===== config.mk =====
export PLATFORM = asap7
export DESIGN_NAME = w5300_bus_sequencer_flat
export DESIGN_NICKNAME = d
export VERILOG_FILES = /design/src/rtl/w5300_bus_sequencer_if.sv /design/src/rtl/w5300_bus_sequencer.sv /design/src/flat_wrapper.sv
export SDC_FILE = /design/constraint.sdc
export NUM_CORES = 1
export LEC_CHECK = 0
export BUFFER_PORTS_ARGS = -buffer_cell BUFx2_ASAP7_75t_R
export CORE_ASPECT_RATIO = 0.8
export CORE_MARGIN = 0.5
export CORE_UTILIZATION = 55
export CORNER = BC
export DETAILED_ROUTE_END_ITERATION = 7
export GPL_ROUTABILITY_DRIVEN = 0
export PLACE_DENSITY = 0.85
export RECOVER_POWER = 50
export SETUP_SLACK_MARGIN = 30.0
export SYNTH_ARGS = -nofsm -noshare
export SYNTH_HDL_FRONTEND = slang
export SYNTH_SLANG_ARGS = --single-unit

===== constraint.sdc =====
# times in ps, capacitances in fF
create_clock -name clk -period 230 [get_ports clk]
set_input_delay 34.5 -clock clk [delete_from_list [all_inputs] [get_ports clk]]
set_output_delay 34.5 -clock clk [all_outputs]
set_load 0.5 [all_outputs]

===== src/rtl/w5300_bus_sequencer_if.sv =====
// Host-side request/acknowledge bundle between the QL address decoder and the W5300 sequencer.
interface w5300_bus_sequencer_if;
  logic       soft_reset;
  logic       req;
  logic       req_we;
  logic [9:0] req_addr;
  logic [7:0] req_wdata;
  logic       ack;
  logic [7:0] rdata;
  logic       ready;
  logic       busy;

  modport master (
    output soft_reset, req, req_we, req_addr, req_wdata,
    input  ack, rdata, ready, busy
  );

  modport slave (
    input  soft_reset, req, req_we, req_addr, req_wdata,
    output ack, rdata, ready, busy
  );
endinterface


===== src/rtl/w5300_bus_sequencer.sv =====
// W5300 bus sequencer: owns the chip reset pulse, gates host access until ready and
// runs timed CS/RD/WR cycles. Define W5300_POST_RESET_WAIT_EN to add a post-reset PLL wait.
module w5300_bus_sequencer #(
  parameter int RESET_CYCLES   = 176,
  parameter int WAIT_CYCLES    = 16,
  parameter int STROBE_CYCLES  = 3,
  parameter int RECOVER_CYCLES = 2
) (
  input  logic                        clk,
  input  logic                        resetl,
  w5300_bus_sequencer_if.slave        host,
  output logic                        w5300_resetl,
  output logic                        w5300_csl,
  output logic                        w5300_rdl,
  output logic                        w5300_wrl,
  output logic [9:0]                  w5300_addr,
  output logic [7:0]                  w5300_data_out,
  output logic                        w5300_data_oe,
  input  logic [7:0]                  w5300_data_in
);

  typedef enum logic [2:0] {
    RST_HOLD,
    RST_WAIT,
    IDLE,
    SETUP,
    STROBE,
    HOLD,
    ACK,
    RECOVER
  } state_t;

  localparam logic [15:0] RESET_LAST   = 16'(RESET_CYCLES - 1);
  localparam logic [15:0] WAIT_LAST    = 16'(WAIT_CYCLES - 1);
  localparam logic [15:0] STROBE_LAST  = 16'(STROBE_CYCLES - 1);
  localparam logic [15:0] RECOVER_LAST = 16'(RECOVER_CYCLES - 1);

  state_t      state_reg, state_next;
  logic [15:0] cnt_reg, cnt_next;
  logic        pending_reg, pending_next;
  logic        we_reg, we_next;
  logic [9:0]  addr_reg, addr_next;
  logic [7:0]  wdata_reg, wdata_next;
  logic [7:0]  rdata_reg, rdata_next;

  logic        resetl_reg, csl_reg, rdl_reg, wrl_reg, oe_reg, ack_reg, ready_reg, busy_reg;
  logic        resetl_next, csl_next, rdl_next, wrl_next, oe_next, ack_next, ready_next, busy_next;
  logic        in_access;

  always_comb begin
    state_next   = state_reg;
    cnt_next     = cnt_reg;
    pending_next = pending_reg | host.soft_reset;
    we_next      = we_reg;
    addr_next    = addr_reg;
    wdata_next   = wdata_reg;
    rdata_next   = rdata_reg;

    case (state_reg)
      RST_HOLD: begin
        pending_next = 1'b0;
        if (host.soft_reset) begin
          cnt_next = '0;
        end else if (cnt_reg == RESET_LAST) begin
          cnt_next = '0;
`ifdef W5300_POST_RESET_WAIT_EN
          state_next = RST_WAIT;
`else
          state_next = IDLE;
`endif
        end else begin
          cnt_next = cnt_reg + 16'd1;
        end
      end
      RST_WAIT: begin
        pending_next = 1'b0;
        if (host.soft_reset) begin
          state_next = RST_HOLD;
          cnt_next   = '0;
        end else if (cnt_reg == WAIT_LAST) begin
          state_next = IDLE;
          cnt_next   = '0;
        end else begin
          cnt_next = cnt_reg + 16'd1;
        end
      end
      IDLE: begin
        cnt_next = '0;
        // A pending reset beats a simultaneous request; the request simply waits.
        if (pending_reg || host.soft_reset) begin
          state_next   = RST_HOLD;
          pending_next = 1'b0;
        end else if (host.req) begin
          state_next = SETUP;
          we_next    = host.req_we;
          addr_next  = host.req_addr;
          wdata_next = host.req_wdata;
        end
      end
      SETUP: begin
        state_next = STROBE;
        cnt_next   = '0;
      end
      STROBE: begin
        if (cnt_reg == STROBE_LAST) begin
          state_next = HOLD;
          cnt_next   = '0;
          if (!we_reg) begin
            rdata_next = w5300_data_in;
          end
        end else begin
          cnt_next = cnt_reg + 16'd1;
        end
      end
      HOLD: begin
        state_next = ACK;
      end
      ACK: begin
        state_next = RECOVER;
        cnt_next   = '0;
      end
      RECOVER: begin
        if (cnt_reg == RECOVER_LAST) begin
          state_next = IDLE;
          cnt_next   = '0;
        end else begin
          cnt_next = cnt_reg + 16'd1;
        end
      end
      default: begin
        state_next = RST_HOLD;
        cnt_next   = '0;
      end
    endcase

    // Pins are decoded from the next state so they leave the flops glitch-free.
    in_access   = (state_next == SETUP) || (state_next == STROBE) || (state_next == HOLD);
    resetl_next = (state_next != RST_HOLD);
    csl_next    = !in_access;
    rdl_next    = !((state_next == STROBE) && !we_next);
    wrl_next    = !((state_next == STROBE) && we_next);
    oe_next     = in_access && we_next;
    ack_next    = (state_next == ACK);
    ready_next  = (state_next != RST_HOLD) && (state_next != RST_WAIT);
    busy_next   = (state_next != IDLE);
  end

  always_ff @(posedge clk or negedge resetl) begin
    if (!resetl) begin
      state_reg   <= RST_HOLD;
      cnt_reg     <= '0;
      pending_reg <= 1'b0;
      we_reg      <= 1'b0;
      addr_reg    <= '0;
      wdata_reg   <= '0;
      rdata_reg   <= '0;
      resetl_reg  <= 1'b0;
      csl_reg     <= 1'b1;
      rdl_reg     <= 1'b1;
      wrl_reg     <= 1'b1;
      oe_reg      <= 1'b0;
      ack_reg     <= 1'b0;
      ready_reg   <= 1'b0;
      busy_reg    <= 1'b1;
    end else begin
      state_reg   <= state_next;
      cnt_reg     <= cnt_next;
      pending_reg <= pending_next;
      we_reg      <= we_next;
      addr_reg    <= addr_next;
      wdata_reg   <= wdata_next;
      rdata_reg   <= rdata_next;
      resetl_reg  <= resetl_next;
      csl_reg     <= csl_next;
      rdl_reg     <= rdl_next;
      wrl_reg     <= wrl_next;
      oe_reg      <= oe_next;
      ack_reg     <= ack_next;
      ready_reg   <= ready_next;
      busy_reg    <= busy_next;
    end
  end

  assign w5300_resetl   = resetl_reg;
  assign w5300_csl      = csl_reg;
  assign w5300_rdl      = rdl_reg;
  assign w5300_wrl      = wrl_reg;
  assign w5300_addr     = addr_reg;
  assign w5300_data_out = wdata_reg;
  assign w5300_data_oe  = oe_reg;
  assign host.ack       = ack_reg;
  assign host.rdata     = rdata_reg;
  assign host.ready     = ready_reg;
  assign host.busy      = busy_reg;

endmodule


===== src/flat_wrapper.sv =====
// flat-port wrapper written by rule: the top's interface ports become plain ports
module w5300_bus_sequencer_flat 
#(
  parameter int RESET_CYCLES   = 176,
  parameter int WAIT_CYCLES    = 16,
  parameter int STROBE_CYCLES  = 3,
  parameter int RECOVER_CYCLES = 2
)
  (clk, resetl, w5300_resetl, w5300_csl, w5300_rdl, w5300_wrl, w5300_addr, w5300_data_out, w5300_data_oe, w5300_data_in, host_soft_reset, host_req, host_req_we, host_req_addr, host_req_wdata, host_ack, host_rdata, host_ready, host_busy);
  w5300_bus_sequencer_if host_i ();
  input  logic clk;
  input  logic resetl;
  output logic w5300_resetl;
  output logic w5300_csl;
  output logic w5300_rdl;
  output logic w5300_wrl;
  output logic [9:0] w5300_addr;
  output logic [7:0] w5300_data_out;
  output logic w5300_data_oe;
  input  logic [7:0] w5300_data_in;
  input wire logic [$bits(host_i.soft_reset)-1:0] host_soft_reset;
  input wire logic [$bits(host_i.req)-1:0] host_req;
  input wire logic [$bits(host_i.req_we)-1:0] host_req_we;
  input wire logic [$bits(host_i.req_addr)-1:0] host_req_addr;
  input wire logic [$bits(host_i.req_wdata)-1:0] host_req_wdata;
  output wire logic [$bits(host_i.ack)-1:0] host_ack;
  output wire logic [$bits(host_i.rdata)-1:0] host_rdata;
  output wire logic [$bits(host_i.ready)-1:0] host_ready;
  output wire logic [$bits(host_i.busy)-1:0] host_busy;
  assign host_i.soft_reset = host_soft_reset;
  assign host_i.req = host_req;
  assign host_i.req_we = host_req_we;
  assign host_i.req_addr = host_req_addr;
  assign host_i.req_wdata = host_req_wdata;
  assign host_ack = host_i.ack;
  assign host_rdata = host_i.rdata;
  assign host_ready = host_i.ready;
  assign host_busy = host_i.busy;
  w5300_bus_sequencer #(.RESET_CYCLES(RESET_CYCLES), .WAIT_CYCLES(WAIT_CYCLES), .STROBE_CYCLES(STROBE_CYCLES), .RECOVER_CYCLES(RECOVER_CYCLES)) u_core (.clk(clk), .resetl(resetl), .host(host_i), .w5300_resetl(w5300_resetl), .w5300_csl(w5300_csl), .w5300_rdl(w5300_rdl), .w5300_wrl(w5300_wrl), .w5300_addr(w5300_addr), .w5300_data_out(w5300_data_out), .w5300_data_oe(w5300_data_oe), .w5300_data_in(w5300_data_in));
endmodule

==> impl_metrics.env, run 1 <==
export IMPL_status="complete, no violations"
export IMPL_postLayoutCoreUtil_pct=77.73
export IMPL_grt_overflow=0
export IMPL_core_area_sq_um=71.44
export IMPL_numCtsBuffers=5
export IMPL_seq_area_frac_synth_pct=52.46
export IMPL_die_y_um=8.603
export IMPL_synth_ff_type="DFFASRHQNx1"
export IMPL_fin_crit_sh_pct=90.41
export IMPL_netlist_area_sq_um=39.75
export IMPL_grt_pass1_wl_um=1345
export IMPL_skew_ps=5.327
export IMPL_yosys_cell_types_count=33
export IMPL_hp_class="input pin to asynchronous set/reset pin"
export IMPL_syn_to_final_growth_pct=39.73
export IMPL_final_design_area_no_fill_sq_um=55.54
export IMPL_fmax_mhz=4809
export IMPL_io_pins=65
export IMPL_drtIter0Drc=114
export IMPL_yosys_area_top_type="DFFASRHQNx1"
export IMPL_worstSetupPathType="flip-flop to flip-flop"
export IMPL_rsz0062_at_grt="true"
export IMPL_wl_per_cell_um=1.854
export IMPL_diodes=0
export IMPL_p_leak_uw=0.03181
export IMPL_ir_worst_vdd_uv=9583
export IMPL_antenna_left=0
export IMPL_root_buffer="BUFx2"
export IMPL_grt_pass1_vias=2883
export IMPL_hpwlAfterDp_um=528.4
export IMPL_wl_um=949
export IMPL_p_per_area_mw_per_mm2=27570
export IMPL_initial_core_util_pct=55.63
export IMPL_track_usage_pct=11.56
export IMPL_dieArea_sq_um=90.37
export IMPL_num_vias=3367
export IMPL_netlist_area_leader_share_pct=52.46
export IMPL_vias_per_cell=6.576
export IMPL_post_route_worst_setup_slack_ps=22.06
export IMPL_drt_pass1_iterations=4
export IMPL_tns_ps=0
export IMPL_maxSlewHeadroom_pct=72.48
export IMPL_max_cap_violations=0
export IMPL_synthCells=270
export IMPL_async_flop_share_pct=100.0
export IMPL_place_area_sq_um=48.38
export IMPL_place_ws_ps=14.77
export IMPL_fp_dieW_um=10.50
export IMPL_clk_pin_slew_ps=40
export IMPL_num_fill_cells=297
export IMPL_arrival_ps=250
export IMPL_min_period_ps=207.9
export IMPL_holdWs_ps=4.882
export IMPL_largest_reg_flops=16
export IMPL_worstPathMaxFanout=8
export IMPL_synth_area_leaders="DFFASRHQNx1 (52%), AO21x1 (6.2%), AND2x2 (5.5%)"
export IMPL_cts_path_max_buffers=2
export IMPL_slew_violations=0
export IMPL_drc=0
export IMPL_ys_seq_elements=55
export IMPL_clock_sink_count=55
export IMPL_tightest_slew_ps=88.07
export IMPL_ys_warnings_count=1
export IMPL_numPortBuffers=64
export IMPL_crit_required_ps=272
export IMPL_setup_viol=0
export IMPL_clkLatencyLatePin_ps=45
export IMPL_final_hold_violation_count=0
export IMPL_htreeDepth=2
export IMPL_cp_end_kind="flip-flop"
export IMPL_startpoint_type="flip-flop"
export IMPL_cts_tree="built"
export IMPL_syn_area_per_cell_sq_um=0.1472
export IMPL_rows=28
export IMPL_drive_above_1_share_pct=44.52
export IMPL_nNetsFinal=486
export IMPL_grt_max_degree=27
==> worst max-delay path, cell delays in order, from the launching register on <==
cell and delay [ps]:
DFFASRHQNx1 66, BUFx3 23, NAND2x2 12, NOR2x2 13
AO221x1 28, OR3x2 35, AO221x1 25
==> cell families (layout without fill, tap and decap cells) <==
kind of cell              Yosys count  count (layout)  share of synthesized area (%)
buffers and inverters              59             190                          8.070
xor gates and xnor gates            5               5                          2.018
and+or+nand+nor                    97              98                          23.04
other                               1              55                         0.1101
DFF                                55              55                          52.46
AOI/OAI and AO/OA                  53              53                          14.31
==> cell usage in the layout, fill, tap and decap left out, drive strengths merged, types with 2 or more instances in the layout <==
| master | netlist | final |
|---|---|---|
| AND3 | 11 | 11 |
| AND4 | 8 | 8 |
| INV | 47 | 50 |
| OA21 | 9 | 9 |
| AND2 | 25 | 25 |
| OA31 | 2 | 2 |
| AO221 | 2 | 2 |
| DFFASRHQN | 55 | 55 |
| NAND2 | 10 | 10 |
| XOR2 | 5 | 5 |
| AO21 | 29 | 29 |
| OR2 | 2 | 2 |
| OAI21 | 7 | 7 |
| NOR2 | 12 | 12 |
| OR3 | 13 | 14 |
| BUF | 12 | 140 |
| TIEHI | 1 | 55 |
| OR4 | 11 | 11 |
| OR5 | 3 | 3 |
==> what timing repair did <==
action / in CTS / in global routing
endpoints found under the hold margin: 37 / 1
gates cloned: 1 / 2
gates resized for setup: 5 / 28
pin swaps: 9 / 20
hold buffers: 25 / 1
setup buffers: 27 / 5
endpoints found under the setup margin: 39 / 49
==> cell type report <==
type	count	area [sq um]	area share, %
flip-flops and latches	55	20.85	37.54
multi-input cells	156	16.64	29.96
repair buffers	135	11.21	20.19
tie cells	55	2.406	4.332
inverters	47	2.158	3.886
well taps	56	1.633	2.940
clock buffers	5	0.3645	0.6563
clock inverters	3	0.2770	0.4988
==> per-stage QoR <==
| stage | total power, uW | cells |
|---|---|---|
| floorplan | 1037 | 324 |
| global placement | 1185 | 443 |
| detailed placement | 1194 | 443 |
| CTS | 1436 | 504 |
| global route | 1568 | 512 |
| finish | 1531 | 512 |
==> synth_stat cells, types with 3 or more instances <==
library cell,count
BUFx2,6
OR4x1,11
AND2x2,25
AND4x1,8
DFFASRHQNx1,55
OA21x2,9
AO21x1,28
OR5x1,3
NOR2x1,12
OAI21x1,7
BUFx3,3
AND3x1,10
XOR2x2,5
NAND2x1,10
OR3x1,12
INVx1,45
==> final timing paths <==
kind / endpoint / start / slack, ps / depth (start not counted)
worst min register to register: u_core.host.rdata[0] / u_core.host.rdata[0] / 51 / 2
worst max-delay path: u_core.cnt_reg[1] / u_core.state_reg[1] / 22 / 6
worst min-delay path: u_core.w5300_addr[1] / resetl / 5 / 2
min in group clk: u_core.pending_reg / host_soft_reset / 8 / 2
max in group asynchronous: u_core.state_reg[2] / resetl / 155 / 3
worst max register to register: u_core.cnt_reg[1] / u_core.state_reg[1] / 22 / 6
==> where the power goes <==
group	internal, uW	switching (uW)	total (uW)
clock network	41.4	125	166
logic	448	367	816
registers	486	62.9	549
total	976	555	1530
==> per-layer routing <==
metal	GRT usage, %	part of all wire [%]	wire, um	vias to the layer above
M1	-	-	-	1201
M2	28.18	31	297	1749
M3	22.64	50	478	358
M4	2.615	14	135	59
M5	3.474	3.9	37	0
M6	0	0	0	0
M7	0	0	0	-
Power figures use the tool's default switching activity.
==> run 2: changes to the inputs <==
PLACE_DENSITY = unset   (was 0.85)
PLACE_DENSITY_LB_ADDON = 0.08   (was unset)
==> impl_metrics.env, run 2 (same netlist as run 1, synthesis figures left out) <==
export IMPL_place_ws_ps=12.14
export IMPL_min_period_ps=211.7
export IMPL_diodes=0
export IMPL_path_cells="AND4x2, NAND3x1, OA31x2, OR4x1, OR4x1"
export IMPL_slew_violations=0
export IMPL_worstRegToRegCells=5
export IMPL_initial_core_util_pct=55.63
export IMPL_p_leak_uw=0.02900
export IMPL_cts_path_max_buffers=2
export IMPL_cp_end_kind="flip-flop"
export IMPL_largest_reg_flops=16
export IMPL_grt_use_m4_pct=3.427
export IMPL_cpMostUsedCell="OR4x1"
export IMPL_maxSlewHeadroom_pct=61.73
export IMPL_r2r_start="u_core.cnt_reg[6]"
export IMPL_grtUsagem3_pct=20.66
export IMPL_fin_crit_sh_pct=92.02
export IMPL_wl_per_cell_um=1.549
export IMPL_dp_cells=443
export IMPL_final_hold_violation_count=0
export IMPL_track_usage_pct=11.01
export IMPL_slowest_stage="DFFASRHQNx1"
export IMPL_antenna_left=0
export IMPL_hp_class="input pin to asynchronous set/reset pin"
export IMPL_crit_required_ps=272
export IMPL_worstPathMaxFanout=9
export IMPL_numCtsBuffers=5
export IMPL_rsz0062_at_grt="true"
export IMPL_critPathMaxStageDelay_ps=61
export IMPL_fin_cells=510
export IMPL_tns_ps=0
export IMPL_clock_sink_count=55
export IMPL_clk_pin_slew_ps=37
export IMPL_power_uw=1489
export IMPL_fmax_mhz=4725
export IMPL_die_y_um=8.603
export IMPL_num_vias=3198
export IMPL_htreeDepth=2
export IMPL_p_per_area_mw_per_mm2=27430
export IMPL_clkLatencyLatePin_ps=44
export IMPL_grt_max_degree=37
export IMPL_max_cap_violations=0
export IMPL_final_design_area_no_fill_sq_um=54.30
export IMPL_drt_pass1_iterations=4
export IMPL_place_area_sq_um=48.43
export IMPL_status="complete, no violations"
export IMPL_tightest_slew_ps=122.5
export IMPL_core_area_sq_um=71.44
export IMPL_drc=0
export IMPL_critical_path_buf_inv_count=0
export IMPL_root_buffer="BUFx2"
export IMPL_final_common_cell="BUFx2"
export IMPL_skew_ps=4.572
export IMPL_r2r_slack_ps=18
export IMPL_cp_top_family="simple AND/OR/NAND/NOR gates"
export IMPL_numPortBuffers=64
export IMPL_drtIter0Drc=83
export IMPL_post_route_worst_setup_slack_ps=18.35
export IMPL_dieArea_sq_um=90.37
export IMPL_grt_overflow=0
export IMPL_fp_dieW_um=10.50
export IMPL_grt_pass1_wl_um=1302
export IMPL_final_cell_mix="BUFx2 (97), DFFASRHQNx1 (55), TIEHIx1 (55)"
export IMPL_wl_um=790
export IMPL_nNetsFinal=484
export IMPL_hpwlAfterDp_um=533.1
export IMPL_ir_worst_vdd_uv=7532
export IMPL_vias_per_cell=6.271
export IMPL_cts_tree="built"
export IMPL_worstSetupPathType="flip-flop to flip-flop"
export IMPL_r2r_end="u_core.w5300_rdl"
export IMPL_grt_pass1_vias=3000
export IMPL_busiest_layer="M2"
export IMPL_startpoint_type="flip-flop"
export IMPL_drive_above_1_share_pct=43.61
export IMPL_io_pins=65
export IMPL_syn_to_final_growth_pct=36.61
export IMPL_gr_usage_m2_pct=27.05
export IMPL_arrival_ps=253
export IMPL_setup_viol=0
export IMPL_rows=28
export IMPL_num_fill_cells=372
run 2: cell count changes in the layout (fill, tap and decap cells not counted), sizes merged:
cell | before | now
CKINVDC | 0 | 1
BUF | 140 | 138
INV | 50 | 49
run 2: timing repair:
| action | CTS | global route |
|---|---|---|
| hold endpoints to repair | 24 | 1 |
| setup buffers | 22 | 11 |
| pin swaps | 20 | 15 |
| endpoints found under the setup margin | 23 | 36 |
| gates cloned | 1 | 0 |
| gates resized for setup | 2 | 10 |
| hold buffers | 24 | 1 |
run 2: layout make-up:
| class | count | area, sq um | share of cell area [%] |
|---|---|---|---|
| clock buffer | 5 | 0.3645 | 0.6713 |
| inverter | 47 | 2.114 | 3.894 |
| tap | 56 | 1.633 | 3.008 |
| clock inverter | 3 | 0.4811 | 0.8861 |
| multi-input combinational | 156 | 15.86 | 29.22 |
| tie | 55 | 2.406 | 4.431 |
| sequential | 55 | 20.85 | 38.40 |
| timing repair buffer | 133 | 10.59 | 19.50 |
run 2: metal layers:
metal,wire length (um),vias up
M3,383,278
M6,0,0
M1,-,1198
M4,100,45
M2,279,1677
M7,0,-
M5,27,0
run 2: through the flow:
step                hold WS, ps  utilization, %
finish                    4.162           76.00
CTS                      0.5032           74.43
global route              2.238           76.00
detailed placement        49.38           67.80
floorplan                 8.708               -
global placement          49.26           67.80
run 2: where the power goes:
part / switching [uW] / internal (uW) / total, uW / leakage, uW
clock network: 120 / 40.8 / 161 / 0.000426
registers: 62.5 / 487 / 549 / 0.00607
logic: 343 / 436 / 779 / 0.0225
total: 526 / 964 / 1490 / 0.0290
run 2: how the worst max path moves through the flow:
stage | startpoint | to | slack, ps | cells after the start
floorplan | u_core.cnt_reg[5] | u_core.cnt_reg[14] | 15 | 6
global placement | u_core.state_reg[0] | u_core.cnt_reg[14] | 15 | 5
detailed placement | u_core.cnt_reg[2] | u_core.cnt_reg[1] | 12 | 5
CTS | u_core.cnt_reg[6] | u_core.cnt_reg[14] | 23 | 5
global route | u_core.cnt_reg[9] | u_core.cnt_reg[15] | 16 | 5
finish | u_core.cnt_reg[6] | u_core.w5300_rdl | 18 | 5
==> run 3: changes to the inputs <==
CORE_UTILIZATION = 50   (was 55)
==> impl_metrics.env, run 3 (same netlist as run 1, synthesis figures left out) <==
export IMPL_place_area_sq_um=48.61
export IMPL_cp_end_kind="flip-flop"
export IMPL_status="complete, no violations"
export IMPL_syn_to_final_growth_pct=37.82
export IMPL_critPathMaxStageDelay_ps=52
export IMPL_fp_dieW_um=10.97
export IMPL_grt_pass1_wl_um=1261
export IMPL_grt_overflow=0
export IMPL_crit_required_ps=261
export IMPL_nNetsFinal=489
export IMPL_rows=29
export IMPL_wl_m2_um=319
export IMPL_fmax_mhz=4800
export IMPL_p_per_area_mw_per_mm2=26620
export IMPL_ir_worst_vdd_uv=9296
export IMPL_cp_top_family="simple AND/OR/NAND/NOR gates"
export IMPL_postLayoutCoreUtil_pct=70.79
export IMPL_grt_pass1_vias=2831
export IMPL_num_fill_cells=410
export IMPL_slowest_stage="DFFASRHQNx1"
export IMPL_final_common_cell="BUFx2"
export IMPL_startpoint_type="flip-flop"
export IMPL_setup_viol=0
export IMPL_critical_path_buf_inv_count=0
export IMPL_max_cap_violations=0
export IMPL_cts_path_max_buffers=2
export IMPL_clk_pin_slew_ps=38
export IMPL_dp_cells=447
export IMPL_skew_ps=4.902
export IMPL_numCtsBuffers=5
export IMPL_path_cells="OR4x1, AO211x2, OR5x1, XOR2x2, AND2x2"
export IMPL_drc=0
export IMPL_grt_max_degree=36
export IMPL_wl_per_cell_um=1.534
export IMPL_rsz0062_at_grt="true"
export IMPL_drtIter0Drc=52
export IMPL_holdWs_ps=3.963
export IMPL_htreeDepth=2
export IMPL_num_vias=3157
export IMPL_final_design_area_no_fill_sq_um=54.78
export IMPL_hpwlAfterDp_um=508.7
export IMPL_vias_per_cell=6.106
export IMPL_final_cell_mix="BUFx2 (98), DFFASRHQNx1 (55), TIEHIx1 (55)"
export IMPL_root_buffer="BUFx2"
export IMPL_io_pins=65
export IMPL_initial_core_util_pct=51.37
export IMPL_arrival_ps=240
export IMPL_track_usage_pct=9.843
export IMPL_dieArea_sq_um=98.43
export IMPL_die_y_um=8.974
export IMPL_maxSlewHeadroom_pct=60.49
export IMPL_fin_crit_sh_pct=90.57
export IMPL_clock_sink_count=55
export IMPL_core_area_sq_um=77.38
export IMPL_min_period_ps=208.3
export IMPL_drt_pass1_iterations=4
export IMPL_worstSetupPathType="flip-flop to flip-flop"
export IMPL_fin_cells=517
export IMPL_clkLatencyLatePin_ps=44
export IMPL_wl_um=793
export IMPL_antenna_left=0
export IMPL_worstPathMaxFanout=4
export IMPL_final_hold_violation_count=0
export IMPL_drive_above_1_share_pct=44.23
export IMPL_diodes=0
export IMPL_tightest_slew_ps=126.4
export IMPL_tns_ps=0
export IMPL_hp_class="input pin to flip-flop"
export IMPL_cts_tree="built"
export IMPL_largest_reg_flops=16
export IMPL_wl_m3_um=362
export IMPL_m4_length_um=89
export IMPL_p_leak_uw=0.03064
export IMPL_slew_violations=0
export IMPL_numPortBuffers=64
## run 3: cell types whose count changed in the layout (fill, tap and decap cells not counted), sizes merged
cell and delta:
BUF +6, CKINVDC -1
## run 3: stage by stage
step                setup WS, ps  power (uW)
floorplan                  15.01        1037
global route               16.61        1511
finish                     21.68        1458
CTS                        21.12        1414
global placement           16.52        1195
detailed placement         14.27        1197
## run 3: where the power goes
group          leakage, uW  switching (uW)  internal [uW]
Clock             0.000408             118           42.8
Sequential         0.00607            58.5            486
Combinational       0.0242             332            420
Total               0.0306             509            949
## run 3: repair_timing
action | in CTS | in global routing
setup buffers | 19 | 17
pin swaps | 9 | 20
endpoints found under the hold margin | 24 | 0
endpoints found under the setup margin | 40 | 26
cloned | 1 | 1
resized for setup | 2 | 15
hold buffers | 24 | 0
## run 3: worst min-delay path, cell delays in order
cell     delay (ps)
BUFx2            11
OAI21x1           9
INVx1             8
## run 3: worst paths after layout
kind,endpoint,slack (ps),depth (start not counted),startpoint
max in group asynchronous,u_core.w5300_data_out[7],145,2,resetl
max reg2reg,u_core.cnt_reg[14],22,5,u_core.cnt_reg[0]
min in group asynchronous,u_core.cnt_reg[6],6,1,resetl
min,u_core.we_reg,4,3,host_req_we
min reg2reg,u_core.host.rdata[0],51,2,u_core.host.rdata[0]
max,u_core.cnt_reg[14],22,5,u_core.cnt_reg[0]
## run 3: per-layer routing
layer / track usage, % / vias up / part of all wire (%)
M7: 0 / - / 0
M6: 0 / 0 / 0
M5: 2.378 / 0 / 2.6
M4: 3.538 / 39 / 11
M3: 17.66 / 232 / 46
M2: 24.98 / 1679 / 40
M1: - / 1207 / -
## run 3: area by class of cell
type	count	area [sq um]	area share, %
tap	58	1.691	3.088
inverter	47	2.129	3.886
timing repair buffer	138	11.20	20.44
multi-input combinational	156	15.88	28.99
clock inverter	2	0.1895	0.3460
sequential	55	20.85	38.06
tie	55	2.406	4.392
clock buffer	6	0.4374	0.7985
